The PDK used here is ASAP7 with modified .lib files: the timing, capacitance and power values were changed, while the .lef, .gds and wire RC files are unchanged. All results below are for the modified .lib, and differ from what the original PDK gives.

`src/rtl/noc_pkg.sv`:
```
// rtl/noc_pkg.sv - shared leaf/spine flit format, address widths and tx FSM states
// Contents:
//   GRP_W/LEAF_W/DEST_W/LEN_W/FLIT_W  address and flit field widths
//   HDR_TYPE/HDR_DEST/HDR_SRC_GRP/HDR_LEN  LSB positions of header fields
//   FLIT_HEAD                          type code carried in a header flit
//   tx_state_e                         leaf transmitter FSM states
//   make_header()                      packs a header flit from its fields
package noc_pkg;

    localparam int GRP_W  = 4;
    localparam int LEAF_W = 2;
    localparam int DEST_W = 6;
    localparam int LEN_W  = 4;
    localparam int FLIT_W = 16;

    localparam int HDR_TYPE    = 14;
    localparam int HDR_DEST    = 8;
    localparam int HDR_SRC_GRP = 4;
    localparam int HDR_LEN     = 0;

    localparam logic [1:0] FLIT_HEAD = 2'b01;

    typedef enum logic [1:0] {
        IDLE = 2'd0,
        HEAD = 2'd1,
        BODY = 2'd2
    } tx_state_e;

    function automatic logic [FLIT_W-1:0] make_header(
        input logic [DEST_W-1:0] dest,
        input logic [GRP_W-1:0]  src_grp,
        input logic [LEN_W-1:0]  len
    );
        logic [FLIT_W-1:0] h;
        h = '0;
        h[HDR_TYPE    +: 2]      = FLIT_HEAD;
        h[HDR_DEST    +: DEST_W] = dest;
        h[HDR_SRC_GRP +: GRP_W]  = src_grp;
        h[HDR_LEN     +: LEN_W]  = len;
        return h;
    endfunction

endpackage

```
`src/rtl/leaf_uplink_tx_if.sv`:
```
// rtl/leaf_uplink_tx_if.sv - descriptor, payload, flit and credit signals of one leaf uplink
// Signals:
//   pkt_valid/pkt_ready/pkt_dest/pkt_len  packet descriptor handshake
//   pld_valid/pld_ready/pld_data          payload word handshake
//   tx_data/tx_valid                      flit stream to spine ingress (valid-only)
//   credit_return/credits                 spine credit return and current count
//   err_self/err_credit                   error pulses
// Modports: slave = transmitter, master = local leaf logic plus spine side.
interface leaf_uplink_tx_if import noc_pkg::*; #(
    parameter int DWIDTH     = 16,
    parameter int FIFO_DEPTH = 8
);

    logic                              pkt_valid;
    logic                              pkt_ready;
    logic [DEST_W-1:0]                 pkt_dest;
    logic [LEN_W-1:0]                  pkt_len;
    logic                              pld_valid;
    logic                              pld_ready;
    logic [DWIDTH-1:0]                 pld_data;
    logic [DWIDTH-1:0]                 tx_data;
    logic                              tx_valid;
    logic                              credit_return;
    logic [$clog2(FIFO_DEPTH+1)-1:0]   credits;
    logic                              err_self;
    logic                              err_credit;

    modport slave (
        input  pkt_valid, pkt_dest, pkt_len, pld_valid, pld_data, credit_return,
        output pkt_ready, pld_ready, tx_data, tx_valid, credits, err_self, err_credit
    );

    modport master (
        output pkt_valid, pkt_dest, pkt_len, pld_valid, pld_data, credit_return,
        input  pkt_ready, pld_ready, tx_data, tx_valid, credits, err_self, err_credit
    );

endinterface

```
`src/rtl/link_credit_counter.sv`:
```
// rtl/link_credit_counter.sv - credit counter for one link, sized to the far-end FIFO depth
// Ports:
//   clk, reset     clock, synchronous active-high reset
//   issue          a flit is sent this cycle (caller gates it with has_credit)
//   credit_return  far end drained one flit
//   credits        current credit count, DEPTH after reset
//   has_credit     credits > 0
//   err_credit     registered pulse: return arrived with the counter already full
module link_credit_counter #(
    parameter int DEPTH = 8
) (
    input  logic                         clk,
    input  logic                         reset,
    input  logic                         issue,
    input  logic                         credit_return,
    output logic [$clog2(DEPTH+1)-1:0]   credits,
    output logic                         has_credit,
    output logic                         err_credit
);

    localparam int CW = $clog2(DEPTH+1);

    logic full;
    logic ret_ok;

    assign full       = (credits == CW'(DEPTH));
    // A return while full cannot correspond to a flit in flight, so it is dropped.
    assign ret_ok     = credit_return && !full;
    assign has_credit = (credits != '0);

    always_ff @(posedge clk) begin
        if (reset) begin
            credits    <= CW'(DEPTH);
            err_credit <= 1'b0;
        end else begin
            err_credit <= credit_return && full;
            if (issue && !ret_ok) begin
                credits <= credits - 1'b1;
            end else if (ret_ok && !issue) begin
                credits <= credits + 1'b1;
            end
        end
    end

endmodule

```
`src/rtl/leaf_uplink_tx.sv`:
```
// rtl/leaf_uplink_tx.sv - leaf-to-spine transmitter: header + payload flits under credit flow control
// Ports:
//   clk, reset  clock, synchronous active-high reset
//   bus         leaf_uplink_tx_if.slave: descriptor/payload in, flits out, credits, error pulses
module leaf_uplink_tx import noc_pkg::*; #(
    parameter logic [GRP_W-1:0]  GROUP_ID   = 4'b0011,
    parameter logic [LEAF_W-1:0] LEAF_ID    = 2'd0,
    parameter int                DWIDTH     = 16,
    parameter int                FIFO_DEPTH = 8
) (
    input  logic              clk,
    input  logic              reset,
    leaf_uplink_tx_if.slave   bus
);

    tx_state_e         state;
    tx_state_e         state_d;
    logic [DEST_W-1:0] dest_q;
    logic [LEN_W-1:0]  len_q;
    logic [LEN_W-1:0]  remaining;

    logic              has_credit;
    logic              issue;
    logic [DWIDTH-1:0] flit;
    logic              pkt_acc;
    logic              pld_acc;
    logic              self_hit;

    link_credit_counter #(
        .DEPTH (FIFO_DEPTH)
    ) u_credit (
        .clk           (clk),
        .reset         (reset),
        .issue         (issue),
        .credit_return (bus.credit_return),
        .credits       (bus.credits),
        .has_credit    (has_credit),
        .err_credit    (bus.err_credit)
    );

    always_comb begin
        state_d       = state;
        issue         = 1'b0;
        flit          = '0;
        pkt_acc       = 1'b0;
        pld_acc       = 1'b0;
        self_hit      = 1'b0;
        bus.pkt_ready = 1'b0;
        bus.pld_ready = 1'b0;
        unique case (state)
            IDLE: begin
                // Held low while reset is asserted so nothing is accepted then.
                bus.pkt_ready = !reset;
                pkt_acc       = bus.pkt_valid && !reset;
                if (pkt_acc) begin
                    if (bus.pkt_dest == {GROUP_ID, LEAF_ID}) begin
                        self_hit = 1'b1;
                    end else begin
                        state_d = HEAD;
                    end
                end
            end
            HEAD: begin
                if (has_credit) begin
                    issue   = 1'b1;
                    flit    = DWIDTH'(make_header(dest_q, GROUP_ID, len_q));
                    state_d = (len_q == '0) ? IDLE : BODY;
                end
            end
            BODY: begin
                bus.pld_ready = has_credit;
                pld_acc       = bus.pld_valid && has_credit;
                if (pld_acc) begin
                    issue = 1'b1;
                    flit  = bus.pld_data;
                    if (remaining == LEN_W'(1)) begin
                        state_d = IDLE;
                    end
                end
            end
            default: state_d = IDLE;
        endcase
    end

    always_ff @(posedge clk) begin
        if (reset) begin
            state        <= IDLE;
            dest_q       <= '0;
            len_q        <= '0;
            remaining    <= '0;
            bus.tx_valid <= 1'b0;
            bus.tx_data  <= '0;
            bus.err_self <= 1'b0;
        end else begin
            state        <= state_d;
            bus.tx_valid <= issue;
            bus.tx_data  <= issue ? flit : '0;
            bus.err_self <= self_hit;
            if (pkt_acc) begin
                dest_q <= bus.pkt_dest;
                len_q  <= bus.pkt_len;
            end
            if (state == HEAD && issue) begin
                remaining <= len_q;
            end else if (pld_acc) begin
                remaining <= remaining - 1'b1;
            end
        end
    end

endmodule

```
`src/flat_wrapper.sv`:
```
// flat-port wrapper written by rule: the top's interface ports become plain ports
module leaf_uplink_tx_flat import noc_pkg::*;
#(
    parameter logic [GRP_W-1:0]  GROUP_ID   = 4'b0011,
    parameter logic [LEAF_W-1:0] LEAF_ID    = 2'd0,
    parameter int                DWIDTH     = 16,
    parameter int                FIFO_DEPTH = 8
)
  (clk, reset, bus_pkt_valid, bus_pkt_dest, bus_pkt_len, bus_pld_valid, bus_pld_data, bus_credit_return, bus_pkt_ready, bus_pld_ready, bus_tx_data, bus_tx_valid, bus_credits, bus_err_self, bus_err_credit);
  leaf_uplink_tx_if #(.DWIDTH(DWIDTH), .FIFO_DEPTH(FIFO_DEPTH)) bus_i ();
  input  logic clk;
  input  logic reset;
  input wire logic [$bits(bus_i.pkt_valid)-1:0] bus_pkt_valid;
  input wire logic [$bits(bus_i.pkt_dest)-1:0] bus_pkt_dest;
  input wire logic [$bits(bus_i.pkt_len)-1:0] bus_pkt_len;
  input wire logic [$bits(bus_i.pld_valid)-1:0] bus_pld_valid;
  input wire logic [$bits(bus_i.pld_data)-1:0] bus_pld_data;
  input wire logic [$bits(bus_i.credit_return)-1:0] bus_credit_return;
  output wire logic [$bits(bus_i.pkt_ready)-1:0] bus_pkt_ready;
  output wire logic [$bits(bus_i.pld_ready)-1:0] bus_pld_ready;
  output wire logic [$bits(bus_i.tx_data)-1:0] bus_tx_data;
  output wire logic [$bits(bus_i.tx_valid)-1:0] bus_tx_valid;
  output wire logic [$bits(bus_i.credits)-1:0] bus_credits;
  output wire logic [$bits(bus_i.err_self)-1:0] bus_err_self;
  output wire logic [$bits(bus_i.err_credit)-1:0] bus_err_credit;
  assign bus_i.pkt_valid = bus_pkt_valid;
  assign bus_i.pkt_dest = bus_pkt_dest;
  assign bus_i.pkt_len = bus_pkt_len;
  assign bus_i.pld_valid = bus_pld_valid;
  assign bus_i.pld_data = bus_pld_data;
  assign bus_i.credit_return = bus_credit_return;
  assign bus_pkt_ready = bus_i.pkt_ready;
  assign bus_pld_ready = bus_i.pld_ready;
  assign bus_tx_data = bus_i.tx_data;
  assign bus_tx_valid = bus_i.tx_valid;
  assign bus_credits = bus_i.credits;
  assign bus_err_self = bus_i.err_self;
  assign bus_err_credit = bus_i.err_credit;
  leaf_uplink_tx #(.GROUP_ID(GROUP_ID), .LEAF_ID(LEAF_ID), .DWIDTH(DWIDTH), .FIFO_DEPTH(FIFO_DEPTH)) u_core (.clk(clk), .reset(reset), .bus(bus_i));
endmodule
```
`config.mk`:
```
export PLATFORM = asap7
export DESIGN_NAME = leaf_uplink_tx_flat
export DESIGN_NICKNAME = d
export VERILOG_FILES = /design/src/rtl/noc_pkg.sv /design/src/rtl/leaf_uplink_tx_if.sv /design/src/rtl/link_credit_counter.sv /design/src/rtl/leaf_uplink_tx.sv /design/src/flat_wrapper.sv
export SDC_FILE = /design/constraint.sdc
export NUM_CORES = 1
export LEC_CHECK = 0
export BC_NLDM_LIB_FILES = /design/modified/asap7sc7p5t_AO_RVT_FF_nldm_211120.lib /design/modified/asap7sc7p5t_INVBUF_RVT_FF_nldm_220122.lib /design/modified/asap7sc7p5t_OA_RVT_FF_nldm_211120.lib /design/modified/asap7sc7p5t_SIMPLE_RVT_FF_nldm_211120.lib /design/modified/asap7sc7p5t_SEQ_RVT_FF_nldm_220123.lib
export BUFFER_PORTS_ARGS = -buffer_cell BUFx3_ASAP7_75t_R
export CAP_MARGIN = 20
export CELL_PAD_IN_SITES_DETAIL_PLACEMENT = 1
export CELL_PAD_IN_SITES_GLOBAL_PLACEMENT = 1
export CORE_ASPECT_RATIO = 2
export CORE_MARGIN = 0.75
export CORE_UTILIZATION = 40
export CORNER = BC
export DETAILED_ROUTE_END_ITERATION = 7
export PLACE_DENSITY = 0.84
export SYNTH_ARGS = -nofsm -noshare
export SYNTH_HDL_FRONTEND = slang
export SYNTH_SLANG_ARGS = --single-unit
```
`constraint.sdc`:
```
# times in ps, capacitances in fF
create_clock -name clk -period 240 [get_ports clk]
set_input_delay 48 -clock clk [delete_from_list [all_inputs] [get_ports clk]]
set_output_delay 48 -clock clk [all_outputs]
set_load 0.5 [all_outputs]
```
`asap7_excerpts/config.mk`:
```
# Some lines of asap7/config.mk
# The design's config.mk overrides what is set with ?=.
export DONT_USE_CELLS          = *x1p*_ASAP7* *xp*_ASAP7*
export DONT_USE_CELLS          += SDF* ICG*
export MIN_ROUTING_LAYER       ?= M2
export MIN_CLK_ROUTING_LAYER   ?= M4
export MAX_ROUTING_LAYER       ?= M7
```
`asap7_excerpts/tech.lef`:
```
# Some lines of asap7/lef/asap7_tech_1x_201209.lef
LAYER M2
  TYPE ROUTING ;
  DIRECTION HORIZONTAL ;
  WIDTH 0.018 ;
  PITCH 0.045 0.036 ;
END M2
LAYER M3
  TYPE ROUTING ;
  DIRECTION VERTICAL ;
  PITCH 0.036 ;
  WIDTH 0.018 ;
END M3
LAYER M4
  TYPE ROUTING ;
  DIRECTION HORIZONTAL ;
  PITCH 0.048 ;
  WIDTH 0.024 ;
END M4
LAYER M5
  TYPE ROUTING ;
  DIRECTION VERTICAL ;
  PITCH 0.048 ;
  WIDTH 0.024 ;
END M5
LAYER M6
  TYPE ROUTING ;
  DIRECTION HORIZONTAL ;
  PITCH 0.064 ;
  WIDTH 0.032 ;
END M6
LAYER M7
  TYPE ROUTING ;
  DIRECTION VERTICAL ;
  PITCH 0.064 ;
  WIDTH 0.032 ;
  TYPE ROUTING ;
  DIRECTION VERTICAL ;
END M7
# Some lines of asap7/lef/asap7sc7p5t_28_R_1x_220121a.lef
SITE asap7sc7p5t
  CLASS CORE ;
  SIZE 0.054 BY 0.270 ;
END asap7sc7p5t
```
`asap7_excerpts/setRC.tcl`:
```
# Some lines of asap7/setRC.tcl
# kohm/um and fF/um, for estimates until the routed wires are extracted.
set_layer_rc -layer M2 -resistance 4.62311E-02 -capacitance 1.84542E-01
set_layer_rc -layer M3 -resistance 3.63251E-02 -capacitance 1.53955E-01
set_layer_rc -layer M4 -resistance 2.03083E-02 -capacitance 1.89434E-01
set_layer_rc -layer M5 -resistance 1.93005E-02 -capacitance 1.71593E-01
set_layer_rc -layer M6 -resistance 1.18619E-02 -capacitance 1.76146E-01
set_layer_rc -layer M7 -resistance 1.25311E-02 -capacitance 1.47030E-01
set_wire_rc -signal -resistance 3.23151E-02 -capacitance 1.73323E-01
set_wire_rc -clock -resistance 5.13971E-02 -capacitance 1.44549E-01
```
`asap7_excerpts/modified/cells.lib`:
```
/* modified .lib: these are not the original PDK's values */
/* An excerpt, not the whole library; the values are the modified ones that the flow read. It holds,
   for a selection of cell families, the type with the most instances after synthesis of run 1. It
   also covers part of the worst setup path after synthesis of run 1. Some of that path's arcs have
   their delay table, with only the index points near the path's slews and loads. Where several
   tables fit an arc's edges, the slowest sets its delay; tables that set no delay on this path are
   left out. Further tables are examples, with their first few index points only. Units and nominal
   conditions, the same in each file, are given once. Everything else is left out. */
/* /design/modified/asap7sc7p5t_AO_RVT_FF_nldm_211120.lib (modified) */
library (asap7sc7p5t_AO_RVT_FF_nldm_211120) {
  delay_model : table_lookup;
  capacitive_load_unit (1,ff);
  leakage_power_unit : "1pW";
  time_unit : "1ps";
  voltage_unit : "1V";
  input_threshold_pct_fall : 50;
  input_threshold_pct_rise : 50;
  nom_voltage : 0.77;
  output_threshold_pct_fall : 50;
  output_threshold_pct_rise : 50;
  slew_lower_threshold_pct_fall : 10;
  slew_lower_threshold_pct_rise : 10;
  slew_upper_threshold_pct_fall : 90;
  slew_upper_threshold_pct_rise : 90;
  lu_table_template (delay_template_7x7_x1) {
    variable_1 : input_net_transition;
    variable_2 : total_output_net_capacitance;
  }
  cell (AO21x1_ASAP7_75t_R) {
    area : 0.08748;
    leakage_power () {
      value : 54.9501;
    }
    pin (Y) {
      direction : output;
      function : "(A1 * A2) + (B)";
    }
    pin (A1) {
      direction : input;
      capacitance : 0.688209;
    }
    pin (A2) {
      direction : input;
      capacitance : 0.703932;
    }
    pin (B) {
      direction : input;
      capacitance : 0.704254;
    }
  }
  cell (AOI211x1_ASAP7_75t_R) {
    area : 0.17496;
    pin (Y) {
      direction : output;
      function : "(!A1 * !B * !C) + (!A2 * !B * !C)";
      timing () {
        related_pin : "C";
        timing_sense : negative_unate;
        timing_type : combinational;
        when : "(!A1 * A2 * !B)";
        cell_fall (delay_template_7x7_x1) {
          index_1 ("10, 20, 40");
          index_2 ("1.44, 2.88, 5.76");
          values ( \
            "10.4495, 14.3491, 22.0428", \
            "13.2791, 17.9041, 25.6929", \
            "17.0369, 23.1253, 32.5626" \
          );
        }
      }
    }
    pin (A1) {
      direction : input;
      capacitance : 1.0165;
    }
    pin (A2) {
      direction : input;
      capacitance : 1.10667;
    }
    pin (B) {
      direction : input;
      capacitance : 1.08233;
    }
    pin (C) {
      direction : input;
      capacitance : 1.17624;
    }
  }
}
/* /design/modified/asap7sc7p5t_INVBUF_RVT_FF_nldm_220122.lib (modified) */
library (asap7sc7p5t_INVBUF_RVT_FF_nldm_211120) {
  lu_table_template (delay_template_7x7_x1) {
    variable_1 : input_net_transition;
    variable_2 : total_output_net_capacitance;
  }
  power_lut_template (power_template_7x7_x1) {
    variable_1 : input_transition_time;
    variable_2 : total_output_net_capacitance;
  }
  cell (BUFx2_ASAP7_75t_R) {
    area : 0.0729;
    leakage_power () {
      value : 77.411;
    }
    pin (Y) {
      direction : output;
      function : "A";
      timing () {
        related_pin : "A";
        timing_sense : positive_unate;
        timing_type : combinational;
        cell_rise (delay_template_7x7_x1) {
          index_1 ("5, 10");
          index_2 ("1.44, 2.88, 5.76");
          values ( \
            "14.373, 16.9633, 21.5565", \
            "16.1, 18.6837, 23.2798" \
          );
        }
      }
    }
    pin (A) {
      direction : input;
      capacitance : 0.646287;
    }
  }
  cell (INVx1_ASAP7_75t_R) {
    area : 0.04374;
    leakage_power () {
      value : 22.5052;
    }
    pin (Y) {
      direction : output;
      function : "!A";
      timing () {
        related_pin : "A";
        timing_sense : negative_unate;
        timing_type : combinational;
        cell_rise (delay_template_7x7_x1) {
          index_1 ("20, 40, 80");
          index_2 ("1.44, 2.88");
          values ( \
            "14.5588, 20.2536", \
            "19.3866, 27.0153", \
            "26.1957, 36.3649" \
          );
        }
      }
      internal_power () {
        related_pin : "A";
        rise_power (power_template_7x7_x1) {
          index_1 ("5, 10, 20");
          index_2 ("0.72, 1.44, 2.88");
          values ( \
            "0.115524, 0.118979, 0.121814", \
            "0.11123, 0.11331, 0.115414", \
            "0.11273, 0.113543, 0.11422" \
          );
        }
      }
    }
    pin (A) {
      direction : input;
      capacitance : 0.731576;
    }
  }
}
/* /design/modified/asap7sc7p5t_OA_RVT_FF_nldm_211120.lib (modified) */
library (asap7sc7p5t_OA_RVT_FF_nldm_211120) {
  lu_table_template (delay_template_7x7_x1) {
    variable_1 : input_net_transition;
    variable_2 : total_output_net_capacitance;
  }
  power_lut_template (power_template_7x7_x1) {
    variable_1 : input_transition_time;
    variable_2 : total_output_net_capacitance;
  }
  cell (OA211x2_ASAP7_75t_R) {
    area : 0.11664;
    leakage_power () {
      value : 120.857;
    }
    pin (Y) {
      direction : output;
      function : "(A1 * B * C) + (A2 * B * C)";
      timing () {
        related_pin : "A1";
        timing_sense : positive_unate;
        timing_type : combinational;
        cell_rise (delay_template_7x7_x1) {
          index_1 ("5, 10, 20");
          index_2 ("1.44, 2.88");
          values ( \
            "19.1654, 22.0211", \
            "20.5709, 23.3318", \
            "23.277, 26.1049" \
          );
        }
      }
      internal_power () {
        related_pin : "C";
        when : "(!A1 * A2 * B)";
        rise_power (power_template_7x7_x1) {
          index_1 ("5, 10, 20");
          index_2 ("1.44, 2.88, 5.76");
          values ( \
            "0.145123, 0.148916, 0.154756", \
            "0.143777, 0.147442, 0.153332", \
            "0.142106, 0.145203, 0.147009" \
          );
        }
      }
    }
    pin (A1) {
      direction : input;
      capacitance : 0.524931;
    }
    pin (A2) {
      direction : input;
      capacitance : 0.553306;
    }
    pin (B) {
      direction : input;
      capacitance : 0.423906;
    }
    pin (C) {
      direction : input;
      capacitance : 0.433843;
    }
  }
}
/* /design/modified/asap7sc7p5t_SIMPLE_RVT_FF_nldm_211120.lib (modified) */
library (asap7sc7p5t_SIMPLE_RVT_FF_nldm_250407) {
  lu_table_template (delay_template_7x7) {
    variable_1 : input_net_transition;
    variable_2 : total_output_net_capacitance;
  }
  cell (AND2x2_ASAP7_75t_R) {
    area : 0.08748;
    cell_leakage_power : 89.5617;
    leakage_power () {
      value : 89.5617;
    }
    pin (Y) {
      direction : output;
      function : "(A * B)";
    }
    pin (A) {
      direction : input;
      capacitance : 0.497664;
    }
    pin (B) {
      direction : input;
      capacitance : 0.50777;
    }
  }
  cell (AND4x2_ASAP7_75t_R) {
    area : 0.11664;
    pin (Y) {
      direction : output;
      function : "(A * B * C * D)";
      timing () {
        related_pin : "D";
        timing_sense : positive_unate;
        timing_type : combinational;
        cell_fall (delay_template_7x7) {
          index_1 ("20, 40");
          index_2 ("1.44, 2.88");
          values ( \
            "15.6962, 17.5182", \
            "19.8966, 21.7974" \
          );
        }
      }
    }
    pin (A) {
      direction : input;
      capacitance : 0.578026;
    }
    pin (B) {
      direction : input;
      capacitance : 0.540005;
    }
    pin (C) {
      direction : input;
      capacitance : 0.538003;
    }
    pin (D) {
      direction : input;
      capacitance : 0.553606;
    }
  }
  cell (FAx1_ASAP7_75t_R) {
    area : 0.20412;
    cell_leakage_power : 98.8924;
    leakage_power () {
      value : 98.8924;
    }
    pin (CON) {
      direction : output;
      function : "(!A * !B) + (!A * !CI) + (!B * !CI)";
      timing () {
        related_pin : "CI";
        timing_sense : negative_unate;
        timing_type : combinational;
        when : "(A * !B)";
        cell_fall (delay_template_7x7) {
          index_1 ("10, 20, 40");
          index_2 ("0.72, 1.44, 2.88");
          values ( \
            "12.4386, 15.5025, 21.48", \
            "15.3452, 18.5059, 24.4997", \
            "19.2568, 23.4233, 30.4684" \
          );
        }
      }
    }
    pin (SN) {
      direction : output;
      function : "(A * B * !CI) + (A * !B * CI) + (!A * B * CI) + (!A * !B * !CI)";
    }
    pin (A) {
      direction : input;
      capacitance : 1.85938;
    }
    pin (B) {
      direction : input;
      capacitance : 2.0402;
    }
    pin (CI) {
      direction : input;
      capacitance : 1.50267;
    }
  }
  cell (NAND2x1_ASAP7_75t_R) {
    area : 0.08748;
    cell_leakage_power : 56.9578;
    leakage_power () {
      value : 56.9578;
    }
    pin (Y) {
      direction : output;
      function : "(!A) + (!B)";
      timing () {
        related_pin : "A";
        timing_sense : negative_unate;
        timing_type : combinational;
        cell_rise (delay_template_7x7) {
          index_1 ("5, 10");
          index_2 ("0.72, 1.44, 2.88");
          values ( \
            "6.2815, 7.90333, 11.0559", \
            "7.60912, 9.24064, 12.4147" \
          );
        }
      }
    }
    pin (A) {
      direction : input;
      capacitance : 1.30557;
    }
    pin (B) {
      direction : input;
      capacitance : 1.30747;
    }
  }
  cell (NOR2x1_ASAP7_75t_R) {
    area : 0.08748;
    cell_leakage_power : 33.0285;
    leakage_power () {
      value : 33.0285;
    }
    pin (Y) {
      direction : output;
      function : "(!A * !B)";
      timing () {
        related_pin : "A";
        timing_sense : negative_unate;
        timing_type : combinational;
        cell_rise (delay_template_7x7) {
          index_1 ("5, 10, 20");
          index_2 ("0.72, 1.44, 2.88");
          values ( \
            "5.76612, 7.3715, 10.5114", \
            "6.80184, 8.45846, 11.6141", \
            "8.13618, 10.1113, 13.6177" \
          );
        }
      }
    }
    pin (A) {
      direction : input;
      capacitance : 1.05676;
    }
    pin (B) {
      direction : input;
      capacitance : 1.07106;
    }
  }
  cell (OR3x1_ASAP7_75t_R) {
    area : 0.08748;
    cell_leakage_power : 74.9909;
    leakage_power () {
      value : 74.9909;
    }
    pin (Y) {
      direction : output;
      function : "(A) + (B) + (C)";
    }
    pin (A) {
      direction : input;
      capacitance : 0.562178;
    }
    pin (B) {
      direction : input;
      capacitance : 0.527341;
    }
    pin (C) {
      direction : input;
      capacitance : 0.55579;
    }
  }
  cell (OR4x2_ASAP7_75t_R) {
    area : 0.11664;
    pin (Y) {
      direction : output;
      function : "(A) + (B) + (C) + (D)";
      timing () {
        related_pin : "D";
        timing_sense : positive_unate;
        timing_type : combinational;
        cell_fall (delay_template_7x7) {
          index_1 ("5, 10");
          index_2 ("1.44, 2.88, 5.76");
          values ( \
            "36.9769, 40.8131, 46.9493", \
            "37.9215, 41.7564, 47.8874" \
          );
        }
      }
    }
    pin (A) {
      direction : input;
      capacitance : 0.56498;
    }
    pin (B) {
      direction : input;
      capacitance : 0.528014;
    }
    pin (C) {
      direction : input;
      capacitance : 0.526047;
    }
    pin (D) {
      direction : input;
      capacitance : 0.541555;
    }
  }
}
/* /design/modified/asap7sc7p5t_SEQ_RVT_FF_nldm_220123.lib (modified) */
library (asap7sc7p5t_SEQ_RVT_FF_nldm_220123) {
  lu_table_template (delay_template_7x7) {
    variable_1 : input_net_transition;
    variable_2 : total_output_net_capacitance;
  }
  power_lut_template (passive_power_template_7x1) {
    variable_1 : input_transition_time;
  }
  cell (DFFHQNx1_ASAP7_75t_R) {
    area : 0.2916;
    leakage_power () {
      value : 171.796;
    }
    pin (QN) {
      direction : output;
      function : "IQN";
      timing () {
        related_pin : "CLK";
        timing_sense : non_unate;
        timing_type : rising_edge;
        cell_fall (delay_template_7x7) {
          index_1 ("5, 10");
          index_2 ("2.88, 5.76, 11.52");
          values ( \
            "36.162, 43.8702, 56.7267", \
            "37.4926, 45.2, 58.0437" \
          );
        }
      }
    }
    pin (CLK) {
      direction : input;
      capacitance : 0.475029;
      internal_power () {
        when : "(!D * !QN)";
        fall_power (passive_power_template_7x1) {
          index_1 ("5, 10, 20");
          values ( \
            "0.715339, 0.709565, 0.704426" \
          );
        }
      }
    }
    pin (D) {
      direction : input;
      capacitance : 0.565429;
    }
    ff (IQN,IQNN) {
      clocked_on : "CLK";
      next_state : "!D";
    }
  }
}
```
Results with the modified .lib:
# Word-level counts from Yosys, hierarchy flattened
# Cells that the tools add are included.
[totals]
rom_bits = 0
reg_bits = 39
inputBits = 31
latchBits = 0
out_inout_bits = 25
memories = 0
mem_bits_rw = 0
[classes]
multipliers = 0
shifts = 0
reduce_logical = 19
order_cmp = 0
n_mux = 22
n_addsub = 3
n_bitwise = 3
div = 0
eq_ne = 10
[ops]
columns = ["cell", "count"]
rows = [
  ["$pmux W16 S2", 1],
  ["$mux W16", 1],
  ["$mux W4", 4],
  ["$mux W15", 1],
  ["$mux W2", 6],
  ["$ne A2 B1 Y1 const B", 4],
  ["$sub A4 B1 Y4 const B", 2],
  ["$logic_and A1 B1 Y1", 7],
  ["$mux W1", 7],
  ["$eq A6 B4 Y1 const B", 1],
  ["$pmux W2 S3", 1],
  ["$reduce_and A5 Y1", 1],
  ["$add A4 B1 Y4 const B", 1],
  ["$eq A4 B1 Y1 const B", 1],
  ["$eq A4 B4 Y1 const B", 1],
  ["$logic_not A1 Y1", 4],
  ["$logic_not A4 Y1", 1],
  ["$reduce_bool A2 Y1", 2],
  ["$reduce_bool A4 Y1", 1],
  ["$not A1 Y1", 3],
  ["$reduce_or A3 Y1", 1],
  ["$eq A2 B1 Y1 const B", 1],
  ["$eq A2 B2 Y1 const B", 1],
  ["$logic_not A2 Y1", 1],
  ["3 further kinds", 3],
]

# Longest topological paths before layout
# Gate-level depths: netlist of run 1.
[logic_depth]
ltp_word = 8
mapped_depth = 8

# Hierarchy
# From an unflattened synthesis of run 1, not the netlist that was laid out.
[hier_totals]
cells_unflattened = 207
hier_area_um2 = 27.075
[by_module_without_submodules]
columns = ["mod", "area_per_inst_um2", "instances", "cells_per_inst"]
rows = [
  ["leaf_uplink_tx", 21.768, 1, 160],
  ["link_credit_counter", 5.307, 1, 47],
]

# Least setup slack after synthesis of run 1
# OpenSTA, ideal clock, no wires.
[synth_timing]
path_kind = "register to register"
from = "register u_core.u_credit.credits[2]"
to = "register u_core.u_credit.credits[2]"
required_time_ps = 227.1
path_stages_with_launch = 9
arrival_ps = 206.8
setup_slack_ps = 20.3
synth_period_minus_slack_ps = 219.7
n_path_buf = 0
cell_sequence = "DFFHQNx1 -> AND4x2 -> OR4x2 -> AOI21x1 -> FAx1 -> INVx1 -> AOI211x1 -> OR3x1 -> AOI21x1"
[synth_via]
elab_chain_cells = 7
[synth_lines]
columns = ["item", "line", "source"]
rows = [
  ["start: declaration", "link_credit_counter.sv:16", "output logic [$clog2(DEPTH+1)-1:0] credits,"],
  ["start signal: assignment", "link_credit_counter.sv:33", "credits <= CW'(DEPTH);"],
  ["start signal: assignment", "link_credit_counter.sv:38", "credits <= credits - 1'b1;"],
  ["start signal: assignment", "link_credit_counter.sv:40", "credits <= credits + 1'b1;"],
  ["$reduce_bool A4 Y1", "link_credit_counter.sv:29", "assign has_credit = (credits != '0);"],
  ["$logic_and A1 B1 Y1", "leaf_uplink_tx.sv:72", "pld_acc = bus.pld_valid && has_credit;"],
  ["$mux W1", "leaf_uplink_tx.sv:73", "if (pld_acc) begin"],
  ["$pmux W1 S2", "leaf_uplink_tx.sv:50", "unique case (state)"],
  ["$logic_not A1 Y1", "link_credit_counter.sv:39", "end else if (ret_ok && !issue) begin"],
  ["$logic_and A1 B1 Y1", "link_credit_counter.sv:39", ""],
  ["$reduce_bool A2 Y1 (no line)", "n/a", ""],
]
# Parallel ways exist; a longest one is shown, timed or not. The select of a mux whose other input is x is not followed.
# A chain may end at the register's enable or synchronous reset.

# Worst setup path after layout of run 1
[layout_timing]
from = "register u_core.u_credit.credits[2]"
to = "output bus_pld_ready"
[layout_via]
elab_chain_cells = 2
[layout_lines]
columns = ["item", "line", "source"]
rows = [
  ["$reduce_bool A4 Y1", "link_credit_counter.sv:29", ""],
  ["$mux W1", "leaf_uplink_tx.sv:50", ""],
  ["end: declaration", "flat_wrapper.sv:20", "output wire logic [$bits(bus_i.pld_ready)-1:0] bus_pld_ready;"],
]
# No other way between the ends.

# Use of the excerpt's cells after synthesis of run 1
[synth_cells_by_type]
columns = ["cell_type", "count", "area_um2"]
rows = [
  ["INVx1", 41, 1.793],
  ["DFFHQNx1", 39, 11.372],
  ["OA211x2", 13, 1.516],
  ["AND2x2", 13, 1.137],
  ["AO21x1", 13, 1.137],
  ["NOR2x1", 7, 0.612],
  ["NAND2x1", 6, 0.525],
  ["BUFx2", 6, 0.437],
  ["AND4x2", 4, 0.467],
  ["OR3x1", 4, 0.350],
  ["AOI211x1", 2, 0.350],
  ["FAx1", 1, 0.204],
  ["OR4x2", 1, 0.117],
  ["types not in the excerpt (18)", 51, 5.540],
  ["total", 201, 25.559],
]

# Slew, load and delay along the worst setup path after synthesis of run 1
# OpenSTA, ideal clock, no wires.
[synth_path_start]
path_kind = "register to register"
launch_clk_at_ps = 0.0
[synth_arcs]
columns = ["cell_type", "arc", "edges", "input_transition_ps", "fanout", "load_cap_fF", "cell_delay_ps", "out_arrival_ps"]
rows = [
  ["DFFHQNx1", "CLK -> QN", "rise -> fall", 0.0, 6, 4.28, 38.6, 38.6],
  ["AND4x2", "D -> Y", "fall -> fall", 27.2, 3, 1.80, 17.7, 56.3],
  ["OR4x2", "D -> Y", "fall -> fall", 6.8, 2, 2.87, 41.1, 97.4],
  ["AOI21x1", "A1 -> Y", "fall -> rise", 18.7, 4, 3.56, 19.9, 117.3],
  ["FAx1", "CI -> CON", "rise -> fall", 33.4, 1, 0.73, 18.0, 135.3],
  ["INVx1", "A -> Y", "fall -> rise", 23.8, 2, 1.75, 16.8, 152.1],
  ["AOI211x1", "C -> Y", "rise -> fall", 20.7, 2, 1.72, 14.3, 166.4],
  ["OR3x1", "B -> Y", "fall -> fall", 30.3, 1, 1.38, 31.2, 197.6],
  ["AOI21x1", "A1 -> Y", "fall -> rise", 14.3, 1, 0.57, 9.2, 206.8],
]
[synth_capture]
arrival_ps = 206.8
required_time_ps = 227.1
setup_slack_ps = 20.3

Results with the modified .lib:
==> results of run 1 <==
-- per-layer routing --
metal  routed length (um)  vias to the layer above  track usage (%)
M7                      0                        -                0
M6                      0                        0                0
M5                     41                        0            4.839
M4                     35                       37            2.094
M3                    293                       88            17.57
M2                    161                      983            12.48
M1                      -                      780                -
-- layout by cell type (no fill, tap or decap), types with 7 or more instances in the layout --
| cell | n |
|---|---|
| BUFx3 | 60 |
| INVx1 | 41 |
| DFFHQNx1 | 38 |
| AND2x2 | 13 |
| AO21x1 | 13 |
| OA211x2 | 13 |
| AND3x1 | 8 |
| AO32x1 | 8 |
| OA21x2 | 8 |
| AOI21x1 | 7 |
| NOR2x1 | 7 |
-- cell type report --
type / count / area share [%]
flip-flops and latches: 39 / 34.57
multi-input cells: 109 / 34.35
clock buffers: 6 / 2.081
well taps: 82 / 7.260
repair buffers: 60 / 15.94
clock inverters: 1 / 0.1771
inverters: 42 / 5.622
-- worst max-delay path, delay by kind of cell (launching register included) --
family | cells | cell delay (ps)
buffers and inverters | 1 | 21
and+or+nand+nor | 3 | 69
DFF | 1 | 45
-- power by group through the flow --
stage,logic [uW],registers (uW),clock network (uW)
2_1_floorplan,132,309,0
3_3_place_gp,182,311,0
3_5_place_dp,183,312,0
4_1_cts,184,302,141
5_1_grt,194,305,148
6_report,182,303,137
-- cells by family (layout without fill, tap and decap cells) --
logic type / after synthesis / in the layout
buf+inv: 53 / 109
flops: 39 / 39
simple gates: 55 / 55
fa+ha+maj: 1 / 1
compound gates: 53 / 53
-- timing repair --
item | 4_1_cts | 5_1_grt
endpoints found under the hold margin | 0 | 0
gates resized for setup | 0 | 1
setup endpoints to repair | 0 | 1
-- state kept, by name, summed over array words and instances, names as in the netlist --
register / cells
u_core.state: 2
u_core.u_credit.credits: 4
u_core.dest_q: 6
u_core.len_q: 4
u_core.remaining: 4
u_core.bus.tx_data: 16
u_core.u_credit.err_credit: 1
u_core.bus.err_self: 1
u_core.bus.tx_valid: 1
-- per-stage QoR --
step | util (%) | std cells
5_1_grt | 52.98 | 339
6_report | 52.98 | 339
3_3_place_gp | 51.76 | 332
3_5_place_dp | 51.76 | 332
4_1_cts | 52.96 | 339
2_1_floorplan | - | 201
-- path summary, 6_finish.rpt --
path / start / endpoint / slack [ps]
worst max-delay path: u_core.u_credit.credits[2]$_SDFFE_PP0P_ / bus_pld_ready / 9
worst min-delay path: bus_pld_data[7] / u_core.bus.tx_data[7]$_SDFF_PP0_ / 12
worst max register to register: u_core.state[1]$_SDFFE_PP0P_ / u_core.u_credit.credits[2]$_SDFFE_PP0P_ / 17
worst min register to register: u_core.state[1]$_SDFFE_PP0P_ / u_core.state[0]$_SDFFE_PP0P_ / 40
==> metrics.txt, run 1 <==
DR vias 1888; CTS tree done; Max Root-Sink Buffers 2; Seq pwr share 48.7%; Starting Density 41.11%; die footprint 91.57 sq um; Setup Fix Bufs, Post-CTS 0; Tcrit/Tclk final 96.17%; synthesis-stage register bit count 39; io pins 56; Fmax 4.333 GHz; Simple-Gate Fraction of Synth Area 20.65%; total global-route track usage 7.670%; PortBufs 55; Synth top cells by count 41 x INVx1, 39 x DFFHQNx1, 13 x AND2x2, 13 x AO21x1, 13 x OA211x2; setup_tns 0 ps; post-synth top area share 44.50%; Post-synth top flop DFFHQNx1; Root Driver BUFx4; status complete, no violations; clock sinks 39; CP Cell Sequence AND3x1, NAND2x1, AND3x1, BUFx3; hold buffer count at CTS 0; diode count 0; WP data arrival 183 ps; sw power 198.5 uW; RSZ-0062 raised after global routing no; hold path cells 2; Slew @ Worst Pin 60.15 ps; fraction of the mapped netlist area in adder cells 0.7986%; vias in the first global route 2047; post-DP HPWL 421.2 um; fin nets 289; worst min path class in -> reg; Die Height 12.80 um; complex-gate fraction of the synthesized area 22.82%; CP required 192 ps; global-route wire length before repair 878 um; Most common cell on crit path AND3x1; Max Cap Viol 0; Num CTS Buffers 5; routed wire length per instance 1.569 um; critical path type reg -> out; clock power share 22.0%; area leader, netlist DFFHQNx1; Clock Latency Late Sink 47 ps; Post-Route WL 532 um; combinational share of power 29.3%; post-placement worst setup slack 13.69 ps; xor/xnor share of the synthesized area 0%; CTS H-tree lvls 2; cell internal pwr 423.6 uW; VDD IR max 7523 uV; top post-synthesis cells by area DFFHQNx1 44%, INVx1 7.0%, OA211x2 5.9%; Netlist cell types 31; drt pass-1 iters 2; mapped cell area 25.56 sq um; Post-DRT Antenna Nets 0; Placer Congestion 0.4704; r2r worst-path depth 8; syn_area_per_cell 0.1272 sq um; clock period minus worst slack 230.8 ps; leak pwr 0.02046 uW; Area Growth Syn to Fin 28.86%; Slew HR 81.20%; Vias/cell 5.569; hold slack 12.20 ps; syn_nets 233; final setup skew 2.407 ps; top-count cell post-synth INVx1; Finish-stage setup viols 0; startpoint types flip-flop; Slowest-stage cell, CP DFFHQNx2; Sw Share 31.91%; gr ovfl total 0; Slowest Stage Delay on Critical Path 45 ps; Synth Warn # 1; DRC viols 0; Pwr Density 18890 nW/um^2; Seq. cell area 11.39 sq um; register area share after synthesis 44.50%; Mapped Cells 201; clock slew at reported path FFs 18 ps; largest net degree at the start of global routing 28; final hold viol count 0; ys async rst share 0%; Core Box Area 62.17 sq um; Die W 7.152 um; area occupied by multi-input gates 11.31 sq um; Post-DP Area 32.18 sq um; DR iter-0 viols 34; Pwr Total 622.1 uW; critical path endpoint category output pin; # rows 41; fin area 32.94 sq um; largest family of logic cells by synthesized area compound AO/OA/AOI/OAI gates; Crit Path Max Fanout 9; fillcell total 463; count of pins over their slew limit 0; Final WS setup 9.187 ps; share of layout cells above drive strength 1 44.75%
No activity file was read; power rests on OpenSTA's default activity.
==> run 2, diff against run 1 <==
--- a/config.mk
+++ b/config.mk
@@ -12,10 +12,12 @@
 export CELL_PAD_IN_SITES_GLOBAL_PLACEMENT = 1
 export CORE_ASPECT_RATIO = 2
 export CORE_MARGIN = 0.75
-export CORE_UTILIZATION = 40
+export CORE_UTILIZATION = 25
 export CORNER = BC
+export CTS_BUF_LIST = BUFx16f_ASAP7_75t_R
 export DETAILED_ROUTE_END_ITERATION = 7
-export PLACE_DENSITY = 0.84
+export PLACE_DENSITY = 0.59
+export SETUP_SLACK_MARGIN = 20.0
 export SYNTH_ARGS = -nofsm -noshare
 export SYNTH_HDL_FRONTEND = slang
 export SYNTH_SLANG_ARGS = --single-unit
Results with the modified .lib:
==> metrics.txt, run 2 (synthesized netlist as in run 1, its figures left out) <==
post-placement worst setup slack 13.45 ps (was 13.69 ps); vias in the first global route 2042 (was 2047); Fmax 4.715 GHz (was 4.333 GHz); r2r worst-path depth 8 (unchanged); Slowest-stage cell, CP OR3x4 (was DFFHQNx2); die footprint 136.6 sq um (was 91.57 sq um); global-route wire length before repair 943 um (was 878 um); Vias/cell 5.293 (was 5.569); DRC viols 0 (unchanged); leading registers by flop count u_core.bus.tx_data: 16 flops, u_core.dest_q: 6 flops (unchanged); Die Height 15.80 um (was 12.80 um); largest net degree at the start of global routing 28 (unchanged); Clock Latency Late Sink 36 ps (was 47 ps); VDD IR max 5955 uV (was 7523 uV); gr ovfl total 0 (unchanged); hold path cells 2 (unchanged); Biggest register u_core.bus.tx_data (unchanged); critical path type reg -> reg (was reg -> out); CTS tree done (unchanged); Post-DP Area 32.91 sq um (was 32.18 sq um); clock sinks 39 (unchanged); drt pass-1 iters 3 (was 2); Most common cell on crit path AOI21x1 (was AND3x1); Starting Density 25.54% (was 41.11%); Slew HR 80.82% (was 81.20%); final setup skew 1.881 ps (was 2.407 ps); worst hold path endpoint u_core.bus.tx_data[6]$_SDFF_PP0_ (was u_core.bus.tx_data[7]$_SDFF_PP0_); critical path endpoint category flip-flop (was output pin); fillcell total 620 (was 463); fin nets 296 (was 289); diode count 0 (unchanged); final hold viol count 0 (unchanged); Finish-stage setup viols 0 (unchanged); Num CTS Buffers 5 (unchanged); Area Growth Syn to Fin 38.10% (was 28.86%); WL M2 200 um (was 161 um); RSZ-0062 raised after global routing yes (was no); Final WS setup 27.90 ps (was 9.187 ps); # rows 52 (was 41); most common cell after layout, fill and taps aside BUFx3 (unchanged); area occupied by multi-input gates 11.34 sq um (was 11.31 sq um); status complete, no violations (unchanged); WP data arrival 240 ps (was 183 ps); Pwr Density 22230 nW/um^2 (was 18890 nW/um^2); startpoint types flip-flop (unchanged); Core Box Area 100.1 sq um (was 62.17 sq um); Slew @ Worst Pin 61.37 ps (was 60.15 ps); fin area 35.30 sq um (was 32.94 sq um); Slowest Stage Delay on Critical Path 40 ps (was 45 ps); PortBufs 55 (unchanged); Placer Congestion 0.5242 (was 0.4704); clock slew at reported path FFs 10 ps (was 18 ps); Post-DRT Antenna Nets 0 (unchanged); Post-Route WL 592 um (was 532 um); setup_tns 0 ps (unchanged); worst min path class in -> reg (unchanged); Die W 8.649 um (was 7.152 um); CP required 267 ps (was 192 ps); CP Cell Sequence AND4x2, OR3x4, AOI21x1, FAx1, INVx1, AOI211x1, OR3x1, AOI21x1 (was AND3x1, NAND2x1, AND3x1, BUFx3); Root Driver BUFx16f (was BUFx4); Hold Path Origin bus_pld_data[6] (was bus_pld_data[7]); Largest register FFs 16 (unchanged); reg-to-reg endpoint u_core.u_credit.credits[2]$_SDFFE_PP0P_ (unchanged); clock period minus worst slack 212.1 ps (was 230.8 ps); Max Root-Sink Buffers 2 (unchanged); count of pins over their slew limit 0 (unchanged); Seq. cell area 11.40 sq um (was 11.39 sq um); R2R setup slack 28 ps (was 17 ps); M4 routed WL 26 um (was 35 um); Final Core Density 35.27% (was 52.98%); io pins 56 (unchanged); Worst R2R Start u_core.u_credit.credits[3]$_SDFFE_PP1P_ (was u_core.state[1]$_SDFFE_PP0P_); routed wire length per instance 1.604 um (was 1.569 um); post-DP HPWL 461.1 um (was 421.2 um); DR iter-0 viols 26 (was 34); M3 WL 320 um (was 293 um); CTS H-tree lvls 2 (unchanged); Max Cap Viol 0 (unchanged); Crit Path Max Fanout 3 (was 9); Pwr Total 784.8 uW (was 622.1 uW); share of layout cells above drive strength 1 47.55% (was 44.75%); Tcrit/Tclk final 88.37% (was 96.17%); DR vias 1953 (was 1888); leak pwr 0.02228 uW (was 0.02046 uW); most frequent cells in the layout 67 x BUFx3, 41 x INVx1, 37 x DFFHQNx1 (was 60 x BUFx3, 41 x INVx1, 38 x DFFHQNx1); total global-route track usage 5.620% (was 7.670%)
==> run 2: cell count changes in the layout (fill, tap and decap cells not counted), sizes merged <==
cell / change
BUF: +6
INV: +2
==> run 2: where the power goes <==
group | total (uW) | switching (uW) | internal (uW) | leakage (uW)
combinational | 203 | 112 | 91.9 | 0.0134
sequential | 302 | 18.0 | 284 | 0.00733
clock | 279 | 105 | 174 | 0.00153
total | 785 | 235 | 550 | 0.0223
==> run 2: how the worst max path moves through the flow <==
stage	from	to	cells after the start
floorplan	u_core.u_credit.credits[2]$_SDFFE_PP0P_	u_core.u_credit.credits[2]$_SDFFE_PP0P_	8
global placement	bus_pld_valid	u_core.u_credit.credits[2]$_SDFFE_PP0P_	9
CTS	u_core.u_credit.credits[2]$_SDFFE_PP0P_	u_core.u_credit.credits[2]$_SDFFE_PP0P_	8
detailed placement	bus_pld_valid	u_core.u_credit.credits[2]$_SDFFE_PP0P_	9
finish	u_core.u_credit.credits[3]$_SDFFE_PP1P_	u_core.u_credit.credits[2]$_SDFFE_PP0P_	8
global route	u_core.u_credit.credits[3]$_SDFFE_PP1P_	u_core.u_credit.credits[2]$_SDFFE_PP0P_	8
==> run 2: area by class of cell <==
| cell class | count | area share, % |
|---|---|---|
| Clock buffer | 5 | 4.544 |
| Clock inverter | 3 | 0.5370 |
| Inverter | 42 | 5.287 |
| Timing Repair Buffer | 67 | 16.60 |
| Multi-Input combinational cell | 109 | 32.14 |
| Tap cell | 104 | 8.591 |
| Sequential cell | 39 | 32.30 |
==> run 2: critical path, delay by kind of cell, from the launching register on <==
family,cells,cell delay (ps)
AOI/OAI and AO/OA,3,43
and+or+nand+nor,3,89
DFF,1,38
buffers and inverters,1,17
adders and majority gates,1,16
==> run 2: timing repair <==
action                                  CTS  global route
setup buffers                             0             6
hold buffers                              0             0
pin swaps                                 0             6
endpoints found under the setup margin    2             1
gates resized for setup                   2             3
==> run 2: stage by stage <==
step	std cells	hold WS [ps]
2_1_floorplan	201	38.31
3_3_place_gp	355	46.12
3_5_place_dp	355	46.74
4_1_cts	363	22.39
5_1_grt	369	22.85
6_report	369	23.78
==> run 2: metal layers <==
layer / global-route usage [%] / share of wire (%)
M2: 9.682 / 34
M3: 12.90 / 54
M4: 1.249 / 4.4
M5: 3.340 / 7.6
M6: 0 / 0
M7: 0 / 0
==> run 3, diff against run 2 <==
--- a/config.mk
+++ b/config.mk
@@ -16,8 +16,11 @@
 export CORNER = BC
 export CTS_BUF_LIST = BUFx16f_ASAP7_75t_R
 export DETAILED_ROUTE_END_ITERATION = 7
+export MAX_ROUTING_LAYER = M5
 export PLACE_DENSITY = 0.59
 export SETUP_SLACK_MARGIN = 20.0
 export SYNTH_ARGS = -nofsm -noshare
 export SYNTH_HDL_FRONTEND = slang
+export SYNTH_HIERARCHICAL = 1
+export SYNTH_MINIMUM_KEEP_SIZE = 0
 export SYNTH_SLANG_ARGS = --single-unit
Results with the modified .lib:
==> metrics.txt, run 3 <==
count of pins over their slew limit 0 (unchanged); Clock Latency Late Sink 37 ps (was 36 ps); ys async rst share 0% (unchanged); Slew HR 72.44% (was 80.82%); # rows 54 (was 52); Root Driver BUFx16f (unchanged); syn_area_per_cell 0.1308 sq um (was 0.1272 sq um); VDD IR max 4396 uV (was 5955 uV); diode count 0 (unchanged); startpoint types flip-flop (unchanged); most frequent cells in the layout 67 x BUFx3, 41 x INVx1, 39 x DFFHQNx1 (was 67 x BUFx3, 41 x INVx1, 37 x DFFHQNx1); Die W 8.858 um (was 8.649 um); Post-synth top flop DFFHQNx1 (unchanged); Sw Share 31.23% (was 29.94%); global-route wire length before repair 950 um (was 943 um); post-synth top area share 42.00% (was 44.50%); vias in the first global route 2111 (was 2042); largest net degree at the start of global routing 24 (was 28); Starting Density 25.29% (was 25.54%); Max Root-Sink Buffers 2 (unchanged); Worst R2R Start u_core/u_credit/credits[2]$_SDFFE_PP0P_ (was u_core.u_credit.credits[3]$_SDFFE_PP1P_); Pwr Density 22390 nW/um^2 (was 22230 nW/um^2); Hold Path Origin bus_pld_data[6] (unchanged); status complete, no violations (unchanged); area leader, netlist DFFHQNx1 (unchanged); Mapped Cells 207 (was 201); Num CTS Buffers 5 (unchanged); routed wire length per instance 1.538 um (was 1.604 um); Synth Warn # 34 (was 1); worst min path class in -> reg (unchanged); clock period minus worst slack 224.9 ps (was 212.1 ps); share of layout cells above drive strength 1 46.13% (was 47.55%); drt pass-1 iters 3 (unchanged); combinational share of power 29.4% (was 25.9%); cell internal pwr 572.9 uW (was 549.8 uW); syn_nets 239 (was 233); sw power 260.1 uW (was 234.9 uW); Finish-stage setup viols 0 (unchanged); leading registers by flop count u_core/bus.tx_data: 16 flops, u_core/dest_q: 6 flops (was u_core.bus.tx_data: 16 flops, u_core.dest_q: 6 flops); Fmax 4.445 GHz (was 4.715 GHz); clock sinks 39 (unchanged); DRC viols 0 (unchanged); R2R setup slack 15 ps (was 28 ps); WP data arrival 259 ps (was 240 ps); top post-synthesis cells by area DFFHQNx1 42%, INVx1 6.5%, NOR3x1 5.9% (was DFFHQNx1 44%, INVx1 7.0%, OA211x2 5.9%); Slew @ Worst Pin 88.20 ps (was 61.37 ps); Slowest Stage Delay on Critical Path 36 ps (was 40 ps); CP required 274 ps (was 267 ps); CTS H-tree lvls 2 (unchanged); CTS tree done (unchanged); RSZ-0062 raised after global routing yes (unchanged); leak pwr 0.02289 uW (was 0.02228 uW); top-count cell post-synth INVx1 (unchanged); register area share after synthesis 42.00% (was 44.50%); worst path bufs/invs 1 (unchanged); Largest register FFs 16 (unchanged); Placer Congestion 0.5811 (was 0.5242); Biggest register u_core/bus.tx_data (was u_core.bus.tx_data); setup_tns 0 ps (unchanged); synthesis-stage register bit count 39 (unchanged); mapped cell area 27.08 sq um (was 25.56 sq um); critical path type reg -> reg (unchanged); fin nets 302 (was 296); clock slew at reported path FFs 10 ps (about the same); most common cell after layout, fill and taps aside BUFx3 (unchanged); post-DP HPWL 467.6 um (was 461.1 um); die footprint 143.6 sq um (was 136.6 sq um); DR vias 1941 (was 1953); CP Cell Sequence AND3x4, NAND2x2, AND2x4, AND3x4, OR2x6, AND2x4, FAx1, INVx1, OA211x2, OA21x2, OR3x1 (was AND4x2, OR3x4, AOI21x1, FAx1, INVx1, AOI211x1, OR3x1, AOI21x1); DR iter-0 viols 44 (was 26); io pins 56 (unchanged); r2r worst-path depth 11 (was 8); total global-route track usage 6.952% (was 5.620%); Post-DRT Antenna Nets 0 (unchanged); Max Cap Viol 0 (unchanged); Tcrit/Tclk final 93.73% (was 88.37%); Crit Path Max Fanout 3 (unchanged); Post-Route WL 583 um (was 592 um); final setup skew 2.453 ps (was 1.881 ps); final hold viol count 0 (unchanged); Slowest-stage cell, CP DFFHQNx1 (was OR3x4); clock power share 33.8% (was 35.6%); Seq pwr share 36.8% (was 38.5%); critical path endpoint category flip-flop (unchanged); post-placement worst setup slack 3.335 ps (was 13.45 ps); hold path cells 2 (unchanged); reg-to-reg endpoint u_core/u_credit/credits[2]$_SDFFE_PP0P_ (was u_core.u_credit.credits[2]$_SDFFE_PP0P_); worst hold path endpoint u_core/bus.tx_data[6]$_SDFF_PP0_ (was u_core.bus.tx_data[6]$_SDFF_PP0_); hold buffer count at CTS 0 (unchanged); Netlist cell types 35 (was 31); Synth top cells by count 40 x INVx1, 39 x DFFHQNx1, 15 x AND2x2 (was 41 x INVx1, 39 x DFFHQNx1, 13 x AND2x2, 13 x AO21x1, 13 x OA211x2); Largest delay share family, worst path simple AND/OR/NAND/NOR gates (unchanged); PortBufs 55 (unchanged); Core Box Area 107.1 sq um (was 100.1 sq um); fillcell total 630 (was 620); Area Growth Syn to Fin 37.43% (was 38.10%); Vias/cell 5.121 (was 5.293); Die Height 16.22 um (was 15.80 um); hold slack 21.19 ps (was 23.78 ps); gr ovfl total 0 (unchanged); Final WS setup 15.05 ps (was 27.90 ps); Pwr Total 833.0 uW (was 784.8 uW)
[run 3: power groups by stage]
stage	Sequential, uW	Clock (uW)	Combinational (uW)
6_report	306	282	245
5_1_grt	308	293	257
4_1_cts	307	285	242
3_5_place_dp	313	0	224
3_3_place_gp	313	0	223
2_1_floorplan	319	0	150
[run 3: timing repair]
item                                    in CTS  in global routing
pin swaps                                    4                  2
resized for setup                            0                  2
setup buffers                                4                  1
endpoints found under the setup margin       2                  3
[run 3: worst max-delay path by stage]
stage                                                          to                               startpoint  slack (ps)  depth (start not counted)
after floorplan           u_core/u_credit/credits[2]$_SDFFE_PP0P_  u_core/u_credit/credits[2]$_SDFFE_PP0P_         -19                         12
after global placement    u_core/u_credit/credits[2]$_SDFFE_PP0P_  u_core/u_credit/credits[2]$_SDFFE_PP0P_           7                         11
after detailed placement  u_core/u_credit/credits[2]$_SDFFE_PP0P_  u_core/u_credit/credits[2]$_SDFFE_PP0P_           3                         11
after CTS                 u_core/u_credit/credits[2]$_SDFFE_PP0P_  u_core/u_credit/credits[2]$_SDFFE_PP0P_          15                         11
after global routing      u_core/u_credit/credits[2]$_SDFFE_PP0P_  u_core/u_credit/credits[1]$_SDFFE_PP0P_          10                         11
final                     u_core/u_credit/credits[2]$_SDFFE_PP0P_  u_core/u_credit/credits[2]$_SDFFE_PP0P_          15                         11
[run 3: cell families after synthesis]
| family | synth area share [%] |
|---|---|
| AOI/OAI and AO/OA | 19.55 |
| adders and majority gates | 0.7539 |
| buffers and inverters | 12.44 |
| DFF | 42.00 |
| and+or+nand+nor | 25.26 |
[run 3: through the flow]
stage,util (%),instance area [sq um],std cells
after floorplan,-,27.48,207
after global placement,32.58,34.89,366
final,34.75,37.21,379
after detailed placement,32.58,34.89,366
after global routing,34.75,37.21,379
after CTS,34.64,37.09,378
[run 3: per-layer routing]
metal / vias up / GRT usage, % / wire length [um]
M1: 820 / - / -
M2: 1003 / 8.503 / 181
M3: 79 / 12.51 / 330
M4: 39 / 1.480 / 28
M5: 0 / 3.145 / 42
M6: 0 / - / 0
M7: - / - / 0
[run 3: area by class of cell]
cell class / instances / area (sq um) / area share [%]
Tap cell: 108 / 3.149 / 8.464
Timing Repair Buffer: 68 / 6.007 / 16.14
Clock buffer: 5 / 1.604 / 4.310
Sequential cell: 39 / 11.37 / 30.56
Clock inverter: 3 / 0.1895 / 0.5094
Inverter: 46 / 2.172 / 5.839
Multi-Input combinational cell: 110 / 12.71 / 34.17
